<file path="config.mk">
export PLATFORM = ihp-sg13g2
export DESIGN_NAME = fir_share_arb
export DESIGN_NICKNAME = d
export VERILOG_FILES = /design/src/rtl/fir_share_arb_pkg.sv /design/src/rtl/fir_share_arb_rr_arbiter.sv /design/src/rtl/fir_share_arb.sv
export SDC_FILE = /design/constraint.sdc
export NUM_CORES = 1
export LEC_CHECK = 0
export BUFFER_PORTS_ARGS = -buffer_cell sg13g2_buf_2
export CELL_PAD_IN_SITES_DETAIL_PLACEMENT = 1
export CELL_PAD_IN_SITES_GLOBAL_PLACEMENT = 2
export CORE_ASPECT_RATIO = 0.5
export CORE_MARGIN = 20
export CORE_UTILIZATION = 30
export DETAILED_ROUTE_END_ITERATION = 12
export PLACE_DENSITY_LB_ADDON = 0.1
export SETUP_SLACK_MARGIN = 0.1
export SLEW_MARGIN = 20
export SYNTH_ARGS = -nofsm -noshare
export SYNTH_HDL_FRONTEND = slang
export SYNTH_SLANG_ARGS = --single-unit
</file>
<file path="constraint.sdc">
create_clock -name clk -period 1.25 [get_ports clk]
set_clock_uncertainty 0.05 [all_clocks]
set_input_delay 0.125 -clock clk [delete_from_list [all_inputs] [get_ports clk]]
set_output_delay 0.125 -clock clk [all_outputs]
set_load 0.01 [all_outputs]
</file>
<file path="src/rtl/fir_share_arb_pkg.sv">
// rtl/fir_share_arb_pkg.sv - shared constants, FSM states and helpers for the shared FIR arbiter
package fir_share_arb_pkg;
  localparam int Q_W = 16;

  typedef enum logic [2:0] {
    ST_IDLE   = 3'd0,
    ST_FLUSH  = 3'd1,
    ST_STREAM = 3'd2,
    ST_PAD    = 3'd3,
    ST_DRAIN  = 3'd4
  } state_t;

  function automatic bit legal_taps(input int t);
    return (t == 4) || (t == 8) || (t == 16) || (t == 32);
  endfunction
endpackage

</file>
<file path="src/rtl/fir_share_arb_rr_arbiter.sv">
// rtl/fir_share_arb_rr_arbiter.sv - combinational round-robin pick of the first request at or after ptr
module fir_share_arb_rr_arbiter #(
  parameter int NCH = 4
) (
  input  logic [NCH-1:0]         req,
  input  logic [$clog2(NCH)-1:0] ptr,
  output logic [NCH-1:0]         grant,
  output logic [$clog2(NCH)-1:0] idx
);
  localparam int IW = $clog2(NCH);

  logic [IW-1:0] w_c;
  logic          w_found;

  always_comb begin
    grant   = '0;
    idx     = '0;
    w_found = 1'b0;
    w_c     = '0;
    for (int k = 0; k < NCH; k++) begin
      w_c = IW'((int'(ptr) + k) % NCH);
      if (!w_found && req[w_c]) begin
        w_found    = 1'b1;
        grant[w_c] = 1'b1;
        idx        = w_c;
      end
    end
  end
endmodule

</file>
<file path="src/rtl/fir_share_arb.sv">
// rtl/fir_share_arb.sv - time-shares one fir8 among NCH requesters, one flushed block per grant
module fir_share_arb
  import fir_share_arb_pkg::*;
#(
  parameter int NCH       = 4,
  parameter int TAPS      = 8,
  parameter int PIPELINE  = 0,
  parameter int BLOCK_LEN = 32
) (
  input  logic                   clk,
  input  logic                   rst,
  input  logic [NCH-1:0]         req,
  input  logic [NCH*Q_W-1:0]     in_data,
  input  logic [NCH-1:0]         in_valid,
  output logic [NCH-1:0]         in_ready,
  output logic [NCH-1:0]         grant,
  output logic                   busy,
  output logic                   fir_rst,
  output logic [Q_W-1:0]         fir_sample,
  output logic                   fir_valid,
  input  logic                   fir_ready,
  input  logic [Q_W-1:0]         fir_out,
  input  logic                   fir_out_valid,
  output logic [Q_W-1:0]         out_data,
  output logic                   out_valid,
  output logic [$clog2(NCH)-1:0] out_ch,
  output logic                   out_last
);
  localparam int IW  = $clog2(NCH);
  localparam int CW  = $clog2(BLOCK_LEN + 1);
  localparam int EXP = BLOCK_LEN - TAPS + 1;

  if (NCH < 2 || NCH > 8) begin : g_bad_nch
    $error("fir_share_arb: NCH must be 2..8");
  end
  if (!legal_taps(TAPS)) begin : g_bad_taps
    $error("fir_share_arb: TAPS must be 4, 8, 16 or 32");
  end
  if (PIPELINE != 0 && PIPELINE != 1) begin : g_bad_pipe
    $error("fir_share_arb: PIPELINE must be 0 or 1");
  end
  if (BLOCK_LEN < TAPS || BLOCK_LEN > 1024) begin : g_bad_len
    $error("fir_share_arb: BLOCK_LEN must be TAPS..1024");
  end

  state_t         r_state, w_state_nxt;
  logic [NCH-1:0] r_grant;
  logic [IW-1:0]  r_gidx, r_ptr;
  logic [CW-1:0]  r_in_cnt, r_out_cnt;
  logic [Q_W-1:0] r_out_data;
  logic [IW-1:0]  r_out_ch;
  logic           r_out_valid, r_out_last;

  logic [NCH-1:0] w_arb_grant;
  logic [IW-1:0]  w_arb_idx;
  logic [Q_W-1:0] w_sel;
  logic           w_accept, w_res, w_done;

  fir_share_arb_rr_arbiter #(.NCH(NCH)) u_rr (
    .req   (req),
    .ptr   (r_ptr),
    .grant (w_arb_grant),
    .idx   (w_arb_idx)
  );

  always_comb begin
    w_sel = '0;
    for (int c = 0; c < NCH; c++) begin
      if (r_gidx == IW'(c)) w_sel = in_data[c*Q_W +: Q_W];
    end
  end

  assign w_accept = (r_state == ST_STREAM) && in_valid[r_gidx] && fir_ready;
  assign w_done   = (r_out_cnt == CW'(EXP));
  // Results only count while a block owns the filter; FLUSH swallows the pad's leftover window.
  assign w_res    = fir_out_valid &&
                    ((r_state == ST_STREAM) || (r_state == ST_PAD) || (r_state == ST_DRAIN));

  always_ff @(posedge clk) begin
    if (rst) r_state <= ST_IDLE;
    else     r_state <= w_state_nxt;
  end

  always_comb begin
    w_state_nxt = r_state;
    in_ready    = '0;
    fir_valid   = 1'b0;
    fir_sample  = '0;
    case (r_state)
      ST_IDLE:   if (|req) w_state_nxt = ST_FLUSH;
      ST_FLUSH:  w_state_nxt = ST_STREAM;
      ST_STREAM: begin
        in_ready[r_gidx] = fir_ready;
        fir_valid        = w_accept;
        fir_sample       = w_sel;
        if (w_accept && r_in_cnt == CW'(BLOCK_LEN - 1)) w_state_nxt = ST_PAD;
      end
      ST_PAD: begin
        fir_valid   = 1'b1;
        w_state_nxt = ST_DRAIN;
      end
      ST_DRAIN:  if (w_done) w_state_nxt = ST_IDLE;
      default:   w_state_nxt = ST_IDLE;
    endcase
  end

  always_ff @(posedge clk) begin
    if (rst) begin
      r_grant     <= '0;
      r_gidx      <= '0;
      r_ptr       <= '0;
      r_in_cnt    <= '0;
      r_out_cnt   <= '0;
      r_out_data  <= '0;
      r_out_ch    <= '0;
      r_out_valid <= 1'b0;
      r_out_last  <= 1'b0;
    end else begin
      r_out_valid <= w_res;
      r_out_last  <= w_res && (r_out_cnt == CW'(EXP - 1));
      if (w_res) begin
        r_out_data <= fir_out;
        r_out_ch   <= r_gidx;
        r_out_cnt  <= r_out_cnt + 1'b1;
      end
      case (r_state)
        ST_IDLE: begin
          if (|req) begin
            r_grant <= w_arb_grant;
            r_gidx  <= w_arb_idx;
          end
        end
        ST_FLUSH: begin
          r_in_cnt  <= '0;
          r_out_cnt <= '0;
        end
        ST_STREAM: if (w_accept) r_in_cnt <= r_in_cnt + 1'b1;
        ST_DRAIN: begin
          if (w_done) begin
            r_ptr   <= (r_gidx == IW'(NCH - 1)) ? '0 : r_gidx + 1'b1;
            r_grant <= '0;
          end
        end
        default: ;
      endcase
    end
  end

  assign grant    = r_grant;
  assign busy     = (r_state != ST_IDLE);
  assign fir_rst  = rst || (r_state == ST_FLUSH);
  assign out_data = r_out_data;
  assign out_valid = r_out_valid;
  assign out_ch   = r_out_ch;
  assign out_last = r_out_last;
endmodule

</file>
# Word-level counts from Yosys, hierarchy flattened
# Index checks and enable logic that the tools add are counted.
[classes]
addsub = 6
n_lt_le_gt_ge = 10
eq_ne = 14
n_mux = 48
n_bitwise = 4
n_reduce_logical = 31
[ops]
columns = ["operator", "count"]
rows = [
  ["two-way mux 16 bit", 5],
  ["two-way mux 4 bit", 7],
  ["equality test 6 x 5 -> 1 bit, second input constant", 3],
  ["< comparator 2 x 3 -> 1 bit, second input constant", 5],
  ["one-hot mux 3 bit (5 select lines)", 1],
  ["logical AND 1 bit", 13],
  ["two-way mux 1 bit", 13],
  ["adder 6 x 1 -> 6 bit, second input constant", 2],
  ["OR 4 bit", 3],
  ["one-hot mux 6 bit (2 select lines)", 1],
  ["binary-select mux 1 bit (select 2 bit)", 5],
  ["demux 1 bit (select 2 bit)", 5],
  ["greater-or-equal comparator 2 x 1 -> 1 bit, second input constant", 5],
  ["two-way mux 2 bit", 5],
  ["two-way mux 3 bit", 3],
  ["one-hot mux 4 bit (2 select lines)", 1],
  ["equality test 3 x 2 -> 1 bit, second input constant", 2],
  ["two-way mux 6 bit", 1],
  ["!= test 2 bit, second input constant", 3],
  ["AND reduction 2 bit", 3],
  ["AND reduction 3 bit", 2],
  ["adder 2 x 1 -> 2 bit, second input constant", 2],
  ["adder 2 bit, second input constant", 2],
  ["AND 4 bit", 1],
  ["other kinds (14)", 20],
]
[totals]
regBits = 43
inputBits = 92
output_inout_bits = 47
wordCells = 123

# Longest topological paths before layout
# Gate-level depths: netlist of run 1.
[logic_depth]
ltp_word = 14
depth_mapped = 6
mapped_depth_nobuf = 5

# Cells and area by module
# From an unflattened synthesis of run 1, not the netlist that was laid out.
[unflattened]
cells_unflattened = 292
hier_area_um2 = 4851.5
[by_module_without_submodules]
columns = ["module", "instances", "cells_each", "area_each_um2", "seq_area_each_um2"]
rows = [
  ["fir_share_arb", 1, 261, 4554.0, 2106.5],
  ["fir_share_arb_rr_arbiter", 1, 31, 297.6, 0.0],
]

# Worst setup path before layout of run 1
# No wires, ideal clock.
[synth_timing]
path_kind = "register -> register"
start = "register r_gidx[0]"
end = "register r_in_cnt[5]"
setup_time_ps = 122
t_arrival_ps = 906
t_required_ps = 1078
path_slack_ps = 172
stages_incl_launch_ff = 7
n_path_buf = 2
synth_period_minus_slack_ps = 1078
path_cell_list = "dfrbpq_1 -> buf_8 -> mux4_1 -> nand3_1 -> buf_4 -> nor3_2 -> mux2_1"
[synth_via]
elab_chain_cells = 6
[synth_rtl]
columns = ["element", "line", "text"]
rows = [
  ["start, declared", "fir_share_arb.sv:48", "logic [IW-1:0] r_gidx, r_ptr;"],
  ["start signal, assigned", "fir_share_arb.sv:130", "r_gidx <= w_arb_idx;"],
  ["binary-select mux 1 bit (select 2 bit)", "fir_share_arb.sv:73", "assign w_accept = (r_state == ST_STREAM) && in_valid[r_gidx] && fir_ready;"],
  ["two-way mux 1 bit (implied by the code)", "fir_share_arb.sv:73", ""],
  ["logical AND 1 bit (2 in series)", "fir_share_arb.sv:73", ""],
  ["!= test 2 bit (no line)", "--", ""],
  ["AND reduction 2 bit (no line)", "--", ""],
  ["end signal, assigned", "fir_share_arb.sv:137", "ST_STREAM: if (w_accept) r_in_cnt <= r_in_cnt + 1'b1;"],
  ["end, declared", "fir_share_arb.sv:49", "logic [CW-1:0] r_in_cnt, r_out_cnt;"],
]
# Every way passes these cells. The select of a mux whose other input is x is not followed.
# A chain may end at the register's enable or synchronous reset.

# Worst setup path in the final report of run 1
[layout_timing]
start = "register r_gidx[1]"
end = "output port fir_sample[10]"
[layout_via]
elab_chain_cells = 6
word_cells_on_any_way = 9
classes_between = "3 x eq/ne; 5 x mux; 1 x reduce/logical"
[layout_rtl]
columns = ["element", "line", "text"]
rows = [
  ["zero test 2 bit", "fir_share_arb.sv:69", "if (r_gidx == IW'(c)) w_sel = in_data[c*Q_W +: Q_W];"],
  ["two-way mux 16 bit (3 in series)", "fir_share_arb.sv:69", ""],
  ["two-way mux 16 bit *", "fir_share_arb.sv:69", ""],
  ["two-way mux 16 bit *", "fir_share_arb.sv:89", "case (r_state)"],
  ["end, declared", "fir_share_arb.sv:19", "output logic [Q_W-1:0] fir_sample,"],
]
# Every way passes the cells marked *; elsewhere a longest branch is shown, timed or not.

==> metrics.md, run 1 <==
| Metric | Value |
|---|---|
| Status | `finished clean` |
| Syn Inst Count | `roughly 320` |
| DR DRC count | `0` |
| CP delay by family, top | `buffers and inverters` |
| Total die area | `29900 sq um` |
| Min Hold Slack | `between 0.07 and 0.08 ns` |
| Chip height | `133 um` |
| Largest net degree at the start of global routing | `9` |
| Hold depth | `3` |
| Max Freq | `about 880 MHz` |
| Final hold violation count | `0` |
| Design Area, Final | `7340 sq um` |
| Post-synthesis xor/xnor area fraction | `0.846%` |
| Seq cells post-synth | `43` |
| Later-pin clock latency in the skew report | `about 0.17 ns` |
| Internal reg-to-reg setup slack | `0.13 ns` |
| Pins Over Slew Limit | `0` |
| Core Area | `16100 sq um` |
| Total gr overflow | `0` |
| Final Net Count | `626` |
| Share of cells above drive strength 1 | `a little over a third` |
| Minimum clock period | `approximately 1.1 ns` |
| Area grow syn2layout | `42.5%` |
| Fin crit share | `90.7%` |
| Area after DPL | `6770 sq um` |
| CP Cell Sequence | `buf_8, buf_8, mux4_1, and2_1, buf_2` |
| Endpoints failing setup | `0` |
| Vias | `2950` |
| Power consumption | `0.00424 W` |
| Initial antenna violation count | `0` |
| Most frequent cells in the layout | `146 x buf_2, 43 x tiehi, 38 x dfrbpq_1, 34 x o21ai_1, 32 x a21oi_1` |
| IO Pins | `139` |
| Most common cell after layout, fill and taps aside | `buf_2` |
| Register area share after synthesis | `40.9%` |
| Vias in the first global route | `3266` |
| Setup_tns | `0 ns` |
| Critical path launch point type | `flip-flop` |
| Worst hold path class | `in2reg` |
| Stages on worst setup path | `5` |
| Clk sinks | `43` |
| Yosys cell types | `33` |
| Slew margin rel. | `90.3%` |
| Buf/Inv on CP | `3` |
| DR pass1 iterations | `4` |
| PortBufs | `138` |
| Starting density of the core | `32.0%` |
| CTS tree | `done` |
| Arrival @ worst endpoint | `0.96 ns` |
| Die Span X | `225 um` |
| Hold_sp | `fir_out[15]` |
| Clk slew on worst S/H paths | `around 0.03 ns` |
| Drt wl/cell | `29.1 um` |
| Crit path kind | `reg2out` |
| Worst endpoint required time | `about 1.1 ns` |
| GRT Overall Usage | `6.81%` |
| DRT antenna net count | `0` |
| Pwr/cell area | `579 nW/um^2` |
| Cells on worst reg2reg path | `6` |
| Max-fanout violation count | `0` |
| Post-synthesis compound-gate area fraction | `13.4%` |
| Mux cell area share after synthesis | `14.7%` |
| Leakage | `540 nW` |
| Syn Std Cell Area | `5150 sq um` |
| TritonCTS buffer count | `9` |
| Root buffer cell | `buf_8` |
| Post-synthesis simple-gate area fraction | `24.3%` |
| Worst IR Drop VDD | `4.51 mV` |
| Most frequent CP cell | `buf_8` |
| HPWL Detailed | `around 13000 um` |
| MaxCap Viol Count | `0` |
| Slowest stage cell, crit path | `mux4_1` |
| Crit. End Element | `output port` |
| Longest Clk Path Bufs | `2` |
| Predominant post-synthesis flop cell | `dfrbpq_1` |
| DRT iter0 DRCs | `118` |
| Hold EP | `out_data[15]` |
| Synth warn | `1` |
| Site Rows | `23` |
| Diodes inserted | `0` |
| H-tree Lvls | `3` |
| GP Congestion | `0.629` |
| Largest family of logic cells by synthesized area | `simple AND/OR/NAND/NOR gates` |
| First-pass GRT wire length | `23300 um` |
| RR Startpoint | `r_gidx[0]` |
| Total placed cells including tap cells | `roughly 510` |
| Vias per inst | `about 5.5` |
| Drt total wl | `between 15000 and 20000 um` |
| Non-Filler Instances | `537` |
| TAP cells | `0` |
| Tightest Pin Transition | `~0.24 ns` |
| Max Fanout on Critical Path | `8` |
| Syn Area/Cell | `16.3 sq um` |
| FF-to-FF End | `r_in_cnt[5]` |
| RSZ-0062 raised after global routing | `true` |
| CP peak stage delay | `0.23 ns` |
-- metrics by stage --
stage	setup WS [ns]	utilization [%]
6_report	0.116	45.7
5_1_grt	0.0369	45.7
4_1_cts	0.0694	44.7
3_5_place_dp	0.0379	42.2
3_3_place_gp	0.0952	42.2
2_1_floorplan	0.172	-
-- worst register-to-register path, stage delays in order, from the launching register on --
cell and delay, ns:
dfrbpq_2 0.18, mux4_1 0.21, nand3_1 0.09, buf_2 0.11, buf_8 0.08, nor3_2 0.09, mux2_1 0.18
-- power by group --
group	switching (W)	total, W	internal, W
combinational	0.000608	0.00124	0.000631
sequential	0.0000566	0.00207	0.00202
clock	0.000390	0.000932	0.000541
total	0.00105	0.00424	0.00319
-- registers in the layout, summed over array words and instances, names as in the netlist --
register and flops:
r_gidx 2, out_data 16, r_ptr 2, out_last 1
r_out_cnt 6, r_state 3, grant 4, out_valid 1
r_in_cnt 6, out_ch 2
-- cell usage after synthesis, drive strengths merged (4+ instances only) --
library cell | number | area (sq um)
dfrbpq | 43 | 2110
mux4 | 17 | 648
buf | 24 | 229
nand4 | 5 | 54.4
inv | 12 | 67.1
mux2 | 6 | 109
nor2 | 18 | 134
or3 | 4 | 50.8
nand2b | 9 | 81.6
o21ai | 34 | 308
nor2b | 7 | 67.1
nand2 | 16 | 116
a21oi | 35 | 328
or4 | 4 | 58.1
nand3 | 28 | 254
and2 | 28 | 254
nor3 | 12 | 116
-- cells by family after synthesis --
logic type,Yosys count
other,1
DFF,43
xor gates and xnor gates,3
muxes,23
buffers and inverters,36
AOI/OAI and AO/OA,73
and+or+nand+nor,137
-- per-layer routing --
| metal | vias up | GRT usage, % | routed length (um) |
|---|---|---|---|
| Metal2 | 1363 | 14.9 | 7500 |
| Metal4 | 0 | 0 | 22 |
| Metal1 | 1580 | - | - |
| Metal3 | 7 | 12.6 | 8100 |
| Metal5 | - | 0 | 0 |
-- how the worst max path moves through the flow --
stage                           from             end  slack, ns
after global placement    r_state[2]        grant[2]        0.1
after detailed placement  r_state[1]     out_data[0]       0.04
after global routing      r_state[1]   fir_sample[5]       0.04
after CTS                 r_state[1]  fir_sample[13]       0.07
after floorplan            r_gidx[0]     r_in_cnt[5]       0.17
final                      r_gidx[1]  fir_sample[10]       0.12
-- layout make-up --
| cell class | count | area (sq um) |
|---|---|---|
| fill | 1150 | 8730 |
| multi-input combinational | 236 | 2770 |
| sequential | 43 | 2120 |
| timing repair buffer | 189 | 1840 |
| tie | 43 | 312 |
| clock buffer | 9 | 212 |
| inverter | 12 | 67.1 |
| clock inverter | 5 | 27.2 |
-- timing repair --
action | 4_1_cts | 5_1_grt
hold endpoints to repair | 0 | 0
setup endpoints to repair | 44 | 42
gates resized for setup | 27 | 14
pin swaps | 1 | 7
hold buffers | 0 | 0
setup buffers | 6 | 6
gates cloned | 0 | 0
Note: power is estimated with default switching activity, not from simulation.
==> run 2: changes to the inputs <==
--- a/config.mk
+++ b/config.mk
@@ -12,6 +12,7 @@
 export CORE_MARGIN = 20
 export CORE_UTILIZATION = 30
 export DETAILED_ROUTE_END_ITERATION = 12
+export HOLD_SLACK_MARGIN = 0.12
 export PLACE_DENSITY_LB_ADDON = 0.1
 export SETUP_SLACK_MARGIN = 0.1
 export SLEW_MARGIN = 20
==> metrics.md, run 2 (synthesis results as in run 1) <==
| Metric | Value |
|---|---|
| DR pass1 iterations | `4` |
| Later-pin clock latency in the skew report | `0.17 ns` |
| Vias per inst | `5.42` |
| Most common cell after layout, fill and taps aside | `buf_2` |
| Endpoints failing setup | `0` |
| Arrival @ worst endpoint | `0.96 ns` |
| Worst IR Drop VDD | `between 4 and 5 mV` |
| Power consumption | `between 0.004 and 0.005 W` |
| Dpl ws | `about 0.038 ns` |
| Max-fanout violation count | `0` |
| IO Pins | `139` |
| CTS tree | `done` |
| DRT antenna net count | `0` |
| Pins Over Slew Limit | `0` |
| Vias in the first global route | `3321` |
| Setup_tns | `0 ns` |
| Final hold violation count | `0` |
| Cells on worst reg2reg path | `6` |
| Setup crit end | `fir_valid` |
| Most frequent cells in the layout | `147 x buf_2, 43 x tiehi, 38 x dfrbpq_1, 34 x o21ai_1, 32 x a21oi_1` |
| Initial antenna violation count | `0` |
| Tightest Pin Transition | `approximately 0.24 ns` |
| Max reg flops | `16` |
| Crit path from | `r_gidx[0]` |
| Critical path launch point type | `flip-flop` |
| FILL cells | `1130` |
| Drt wl/cell | `28.5 um` |
| Area grow syn2layout | `47.6%` |
| Vias | `3000` |
| H-tree Lvls | `3` |
| Die Span X | `around 230 um` |
| Max Fanout on Critical Path | `2` |
| Internal reg-to-reg setup slack | `0.13 ns` |
| Multi-input logic area | `between 2000 and 3000 sq um` |
| Core Area | `16100 sq um` |
| Drt total wl | `roughly 16000 um` |
| Leakage | `530 nW` |
| Chip height | `133 um` |
| PortBufs | `between 100 and 150` |
| GRT Overall Usage | `6.87%` |
| Status | `finished clean` |
| FF/Latch Area | `2120 sq um` |
| Longest Clk Path Bufs | `2` |
| Total die area | `29900 sq um` |
| RSZ-0062 raised after global routing | `true` |
| Minimum clock period | `1.13 ns` |
| First-pass GRT wire length | `23600 um` |
| Root buffer cell | `buf_8` |
| GP Congestion | `0.629` |
| Post-route setup slack | `~0.12 ns` |
| Largest net degree at the start of global routing | `9` |
| Hold depth | `2` |
| Worst endpoint required time | `around 1.1 ns` |
| DRT iter0 DRCs | `112` |
| MaxCap Viol Count | `0` |
| Site Rows | `23` |
| Starting density of the core | `32.0%` |
| Max Freq | `881 MHz` |
| Share of cells above drive strength 1 | `34.0%` |
| Crit. End Element | `output port` |
| Total gr overflow | `0` |
| HPWL Detailed | `13100 um` |
| Crit path kind | `reg2out` |
| DR DRC count | `0` |
| Fin crit share | `90.8%` |
| Diodes inserted | `0` |
| Clk slew on worst S/H paths | `0.03 ns` |
| RR Startpoint | `r_gidx[0]` |
| Pwr/cell area | `563 nW/um^2` |
| TAP cells | `0` |
| TritonCTS buffer count | `9` |
| Clk sinks | `43` |
| FF-to-FF End | `r_in_cnt[5]` |
| Final Net Count | `about 640` |
| Worst hold path class | `in2reg` |
| Slew margin rel. | `around 90%` |
-- run 2: cell types whose count changed in the layout (fill, tap and decap cells not counted), sizes merged --
cell,change
dlygate4sd3,+16
-- run 2: cell type report --
cell class | count | share of cell area (%)
inverters | 12 | 0.883
clock inverters | 5 | 0.358
repair buffers | 205 | 27.6
flip-flops and latches | 43 | 27.8
tie cells | 43 | 4.11
multi-input cells | 236 | 36.4
clock buffers | 9 | 2.79
-- run 2: metal layers --
metal	wire length, um	part of all wire [%]	up-vias	global-route usage (%)
Metal3	8080	51	7	12.5
Metal2	7660	49	1382	15.2
Metal4	24	0.15	0	0
Metal1	-	-	1611	-
Metal5	0	0	-	0
-- run 2: repair_timing --
| action | in CTS | in global routing |
|---|---|---|
| hold buffers | 16 | 0 |
| gates resized for setup | 27 | 15 |
| hold endpoints to repair | 16 | 0 |
| setup buffers | 6 | 6 |
| endpoints found under the setup margin | 44 | 42 |
| pin swaps | 1 | 7 |
-- run 2: critical path, cell delays in order (launching register included) --
cell	delay [ns]
dfrbpq_2	0.19
mux4_1	0.23
nand3_1	0.05
buf_2	0.10
buf_8	0.08
nand2_2	0.05
buf_8	0.08
-- run 2: metrics by stage --
step / cells / hold slack, ns / util (%) / cell area, sq um
final: 553 / 0.127 / 47.3 / 7600
after global routing: 553 / 0.149 / 47.3 / 7600
after CTS: 547 / 0.125 / 46.3 / 7440
after detailed placement: 511 / 0.249 / 42.2 / 6770
after global placement: 511 / 0.243 / 42.2 / 6770
after floorplan: 358 / 0.176 / - / 5450
-- run 2: how the worst min path moves through the flow --
| stage | to | slack [ns] | startpoint |
|---|---|---|---|
| floorplan | grant[3] | 0.18 | req[3] |
| global placement | grant[0] | 0.24 | grant[0] |
| detailed placement | out_data[9] | 0.25 | out_data[9] |
| CTS | r_state[0] | 0.13 | rst |
| global route | r_state[0] | 0.15 | rst |
| finish | r_state[0] | 0.13 | rst |
-- run 2: power by group --
group          switching [W]  internal (W)
combinational       0.000610      0.000658
clock               0.000390      0.000541
sequential         0.0000565       0.00202
==> run 3: changes to the inputs <==
--- a/config.mk
+++ b/config.mk
@@ -5,13 +5,13 @@
 export SDC_FILE = /design/constraint.sdc
 export NUM_CORES = 1
 export LEC_CHECK = 0
-export BUFFER_PORTS_ARGS = -buffer_cell sg13g2_buf_2
 export CELL_PAD_IN_SITES_DETAIL_PLACEMENT = 1
 export CELL_PAD_IN_SITES_GLOBAL_PLACEMENT = 2
 export CORE_ASPECT_RATIO = 0.5
 export CORE_MARGIN = 20
 export CORE_UTILIZATION = 30
 export DETAILED_ROUTE_END_ITERATION = 12
+export DONT_BUFFER_PORTS = 1
 export HOLD_SLACK_MARGIN = 0.12
 export PLACE_DENSITY_LB_ADDON = 0.1
 export SETUP_SLACK_MARGIN = 0.1
==> metrics.md, run 3 (synthesis results as in run 1) <==
| Metric | Value |
|---|---|
| FF/Latch Area | `about 2100 sq um` |
| Slew margin rel. | `88.4%` |
| Clk sinks | `between 40 and 50` |
| Most frequent cells in the layout | `43 x tiehi, 41 x dfrbpq_1, 34 x o21ai_1, 32 x a21oi_1, 28 x nand3_1` |
| Internal reg-to-reg setup slack | `approximately 0.13 ns` |
| FF-to-FF End | `out_data[8]` |
| Later-pin clock latency in the skew report | `0.18 ns` |
| Vias per inst | `6.11` |
| Layout Utilization | `just under 40%` |
| MaxCap Viol Count | `0` |
| RR Startpoint | `r_state[0]` |
| Min Hold Slack | `-0.0425 ns` |
| Most common cell after layout, fill and taps aside | `tiehi` |
| Drt total wl | `14200 um` |
| IO Pins | `139` |
| Site Rows | `23` |
| Drt wl/cell | `roughly 35 um` |
| Slowest stage cell, crit path | `dfrbpq_2` |
| Violated checks | `hold timing` |
| Pwr/cell area | `653 nW/um^2` |
| Longest Clk Path Bufs | `2` |
| TritonCTS buffer count | `9` |
| Starting density of the core | `32.0%` |
| DRT antenna net count | `0` |
| Die Span X | `225 um` |
| Minimum clock period | `1.15 ns` |
| Final hold violation count | `25` |
| CP Cell Sequence | `nor2b_2, buf_8, and2_2, buf_4, and2_2` |
| Critical path launch point type | `flip-flop` |
| Leakage | `613 nW` |
| GP Congestion | `0.662` |
| Fin crit share | `91.9%` |
| Setup_tns | `0 ns` |
| Total gr overflow | `0` |
| Hold depth | `1` |
| Total die area | `29900 sq um` |
| Multi-input logic area | `~2800 sq um` |
| Chip height | `roughly 130 um` |
| Initial antenna violation count | `0` |
| Max Fanout on Critical Path | `8` |
| HPWL Detailed | `11200 um` |
| Share of cells above drive strength 1 | `14.6%` |
| Worst IR Drop VDD | `7.80 mV` |
| Vias in the first global route | `2694` |
| Largest net degree at the start of global routing | `36` |
| Tightest Pin Transition | `0.291 ns` |
| Cells on worst reg2reg path | `6` |
| DRT iter0 DRCs | `76` |
| Clk slew on worst S/H paths | `roughly 0.030 ns` |
| PortBufs | `0` |
| Max Freq | `871 MHz` |
| Core Area | `about 16000 sq um` |
| Arrival @ worst endpoint | `between 0.9 and 1 ns` |
| Pins Over Slew Limit | `0` |
| Worst endpoint required time | `roughly 1.1 ns` |
| Root buffer cell | `buf_8` |
| Worst hold path class | `in2reg` |
| FILL cells | `1141` |
| GRT Overall Usage | `about 6.1%` |
| Hold EP | `out_data[14]` |
| Max reg flops | `16` |
| Crit. End Element | `output port` |
| Vias | `around 2500` |
| CP peak stage delay | `0.21 ns` |
| H-tree Lvls | `3` |
| Final Net Count | `roughly 490` |
| Max-fanout violation count | `0` |
| TAP cells | `0` |
| Status | `complete, but fails checks` |
| DR DRC count | `0` |
| DR pass1 iterations | `4` |
| Endpoints failing setup | `0` |
| RSZ-0062 raised after global routing | `true` |
| Crit path kind | `reg2out` |
| Hold_sp | `rst` |
| Most frequent CP cell | `and2_2` |
| First-pass GRT wire length | `20700 um` |
| Diodes inserted | `0` |
| CTS tree | `done` |
| Area grow syn2layout | `20.4%` |
==> run 3: changes by cell type in the layout (fill, tap and decap cells not counted), sizes merged <==
cell         before  now
dlygate4sd3      16   10
buf             198   54
==> run 3: worst max-delay path by stage <==
stage	startpoint	slack [ns]	cells past startpoint	end
3_3_place_gp	r_state[2]	0.10	6	r_out_cnt[4]
4_1_cts	r_state[1]	0.09	5	fir_sample[4]
6_report	r_state[1]	0.10	5	fir_sample[6]
3_5_place_dp	r_state[2]	0.07	4	grant[3]
5_1_grt	r_state[1]	0.03	5	fir_sample[4]
2_1_floorplan	r_gidx[0]	0.17	6	r_in_cnt[5]
==> run 3: area by class of cell <==
type	instances	area share, %
multi-input cells	236	44.8
flip-flops and latches	43	34.0
repair buffers	55	11.2
tie cells	43	5.04
clock buffers	9	3.43
inverters	12	1.08
clock inverters	5	0.439
==> run 3: worst max-delay path: cells and delay by family, from the launching register on <==
family                 cells  cell delay (ns)
buffers and inverters      2             0.21
flip-flops                 1             0.21
AND/OR/NAND/NOR            3             0.38
==> run 3: through the flow <==
step / total power, W / instance area [sq um] / hold WS [ns] / setup slack, ns / std cells
after detailed placement: 0.00297 / 5510 / 0.152 / 0.0721 / 365
after CTS: 0.00400 / 6050 / -0.0431 / 0.0927 / 393
final: 0.00405 / 6200 / -0.0425 / 0.101 / 403
after floorplan: 0.00271 / 5450 / 0.176 / 0.172 / 358
after global routing: 0.00423 / 6200 / -0.0439 / 0.0309 / 403
after global placement: 0.00295 / 5510 / 0.147 / 0.103 / 365
==> run 3: per-layer routing <==
layer   global-route usage, %  wire (um)  share of wire (%)  up-vias
Metal2                   13.6       6850                 48     1141
Metal4                      0         88               0.62        0
Metal3                   11.2       7230                 51       13
Metal1                      -          -                  -     1307
Metal5                      0          0                  0        -
==> run 3: timing repair <==
action / 4_1_cts / 5_1_grt
gates resized for setup: 29 / 20
setup buffers: 4 / 7
endpoints found under the hold margin: 37 / 29
setup endpoints to repair: 32 / 48
hold buffers: 10 / 1
pin swaps: 2 / 5
==> run 3: power breakdown <==
group,internal (W),switching (W)
clock network,0.000541,0.000382
logic,0.000516,0.000509
registers,0.00201,0.0000828
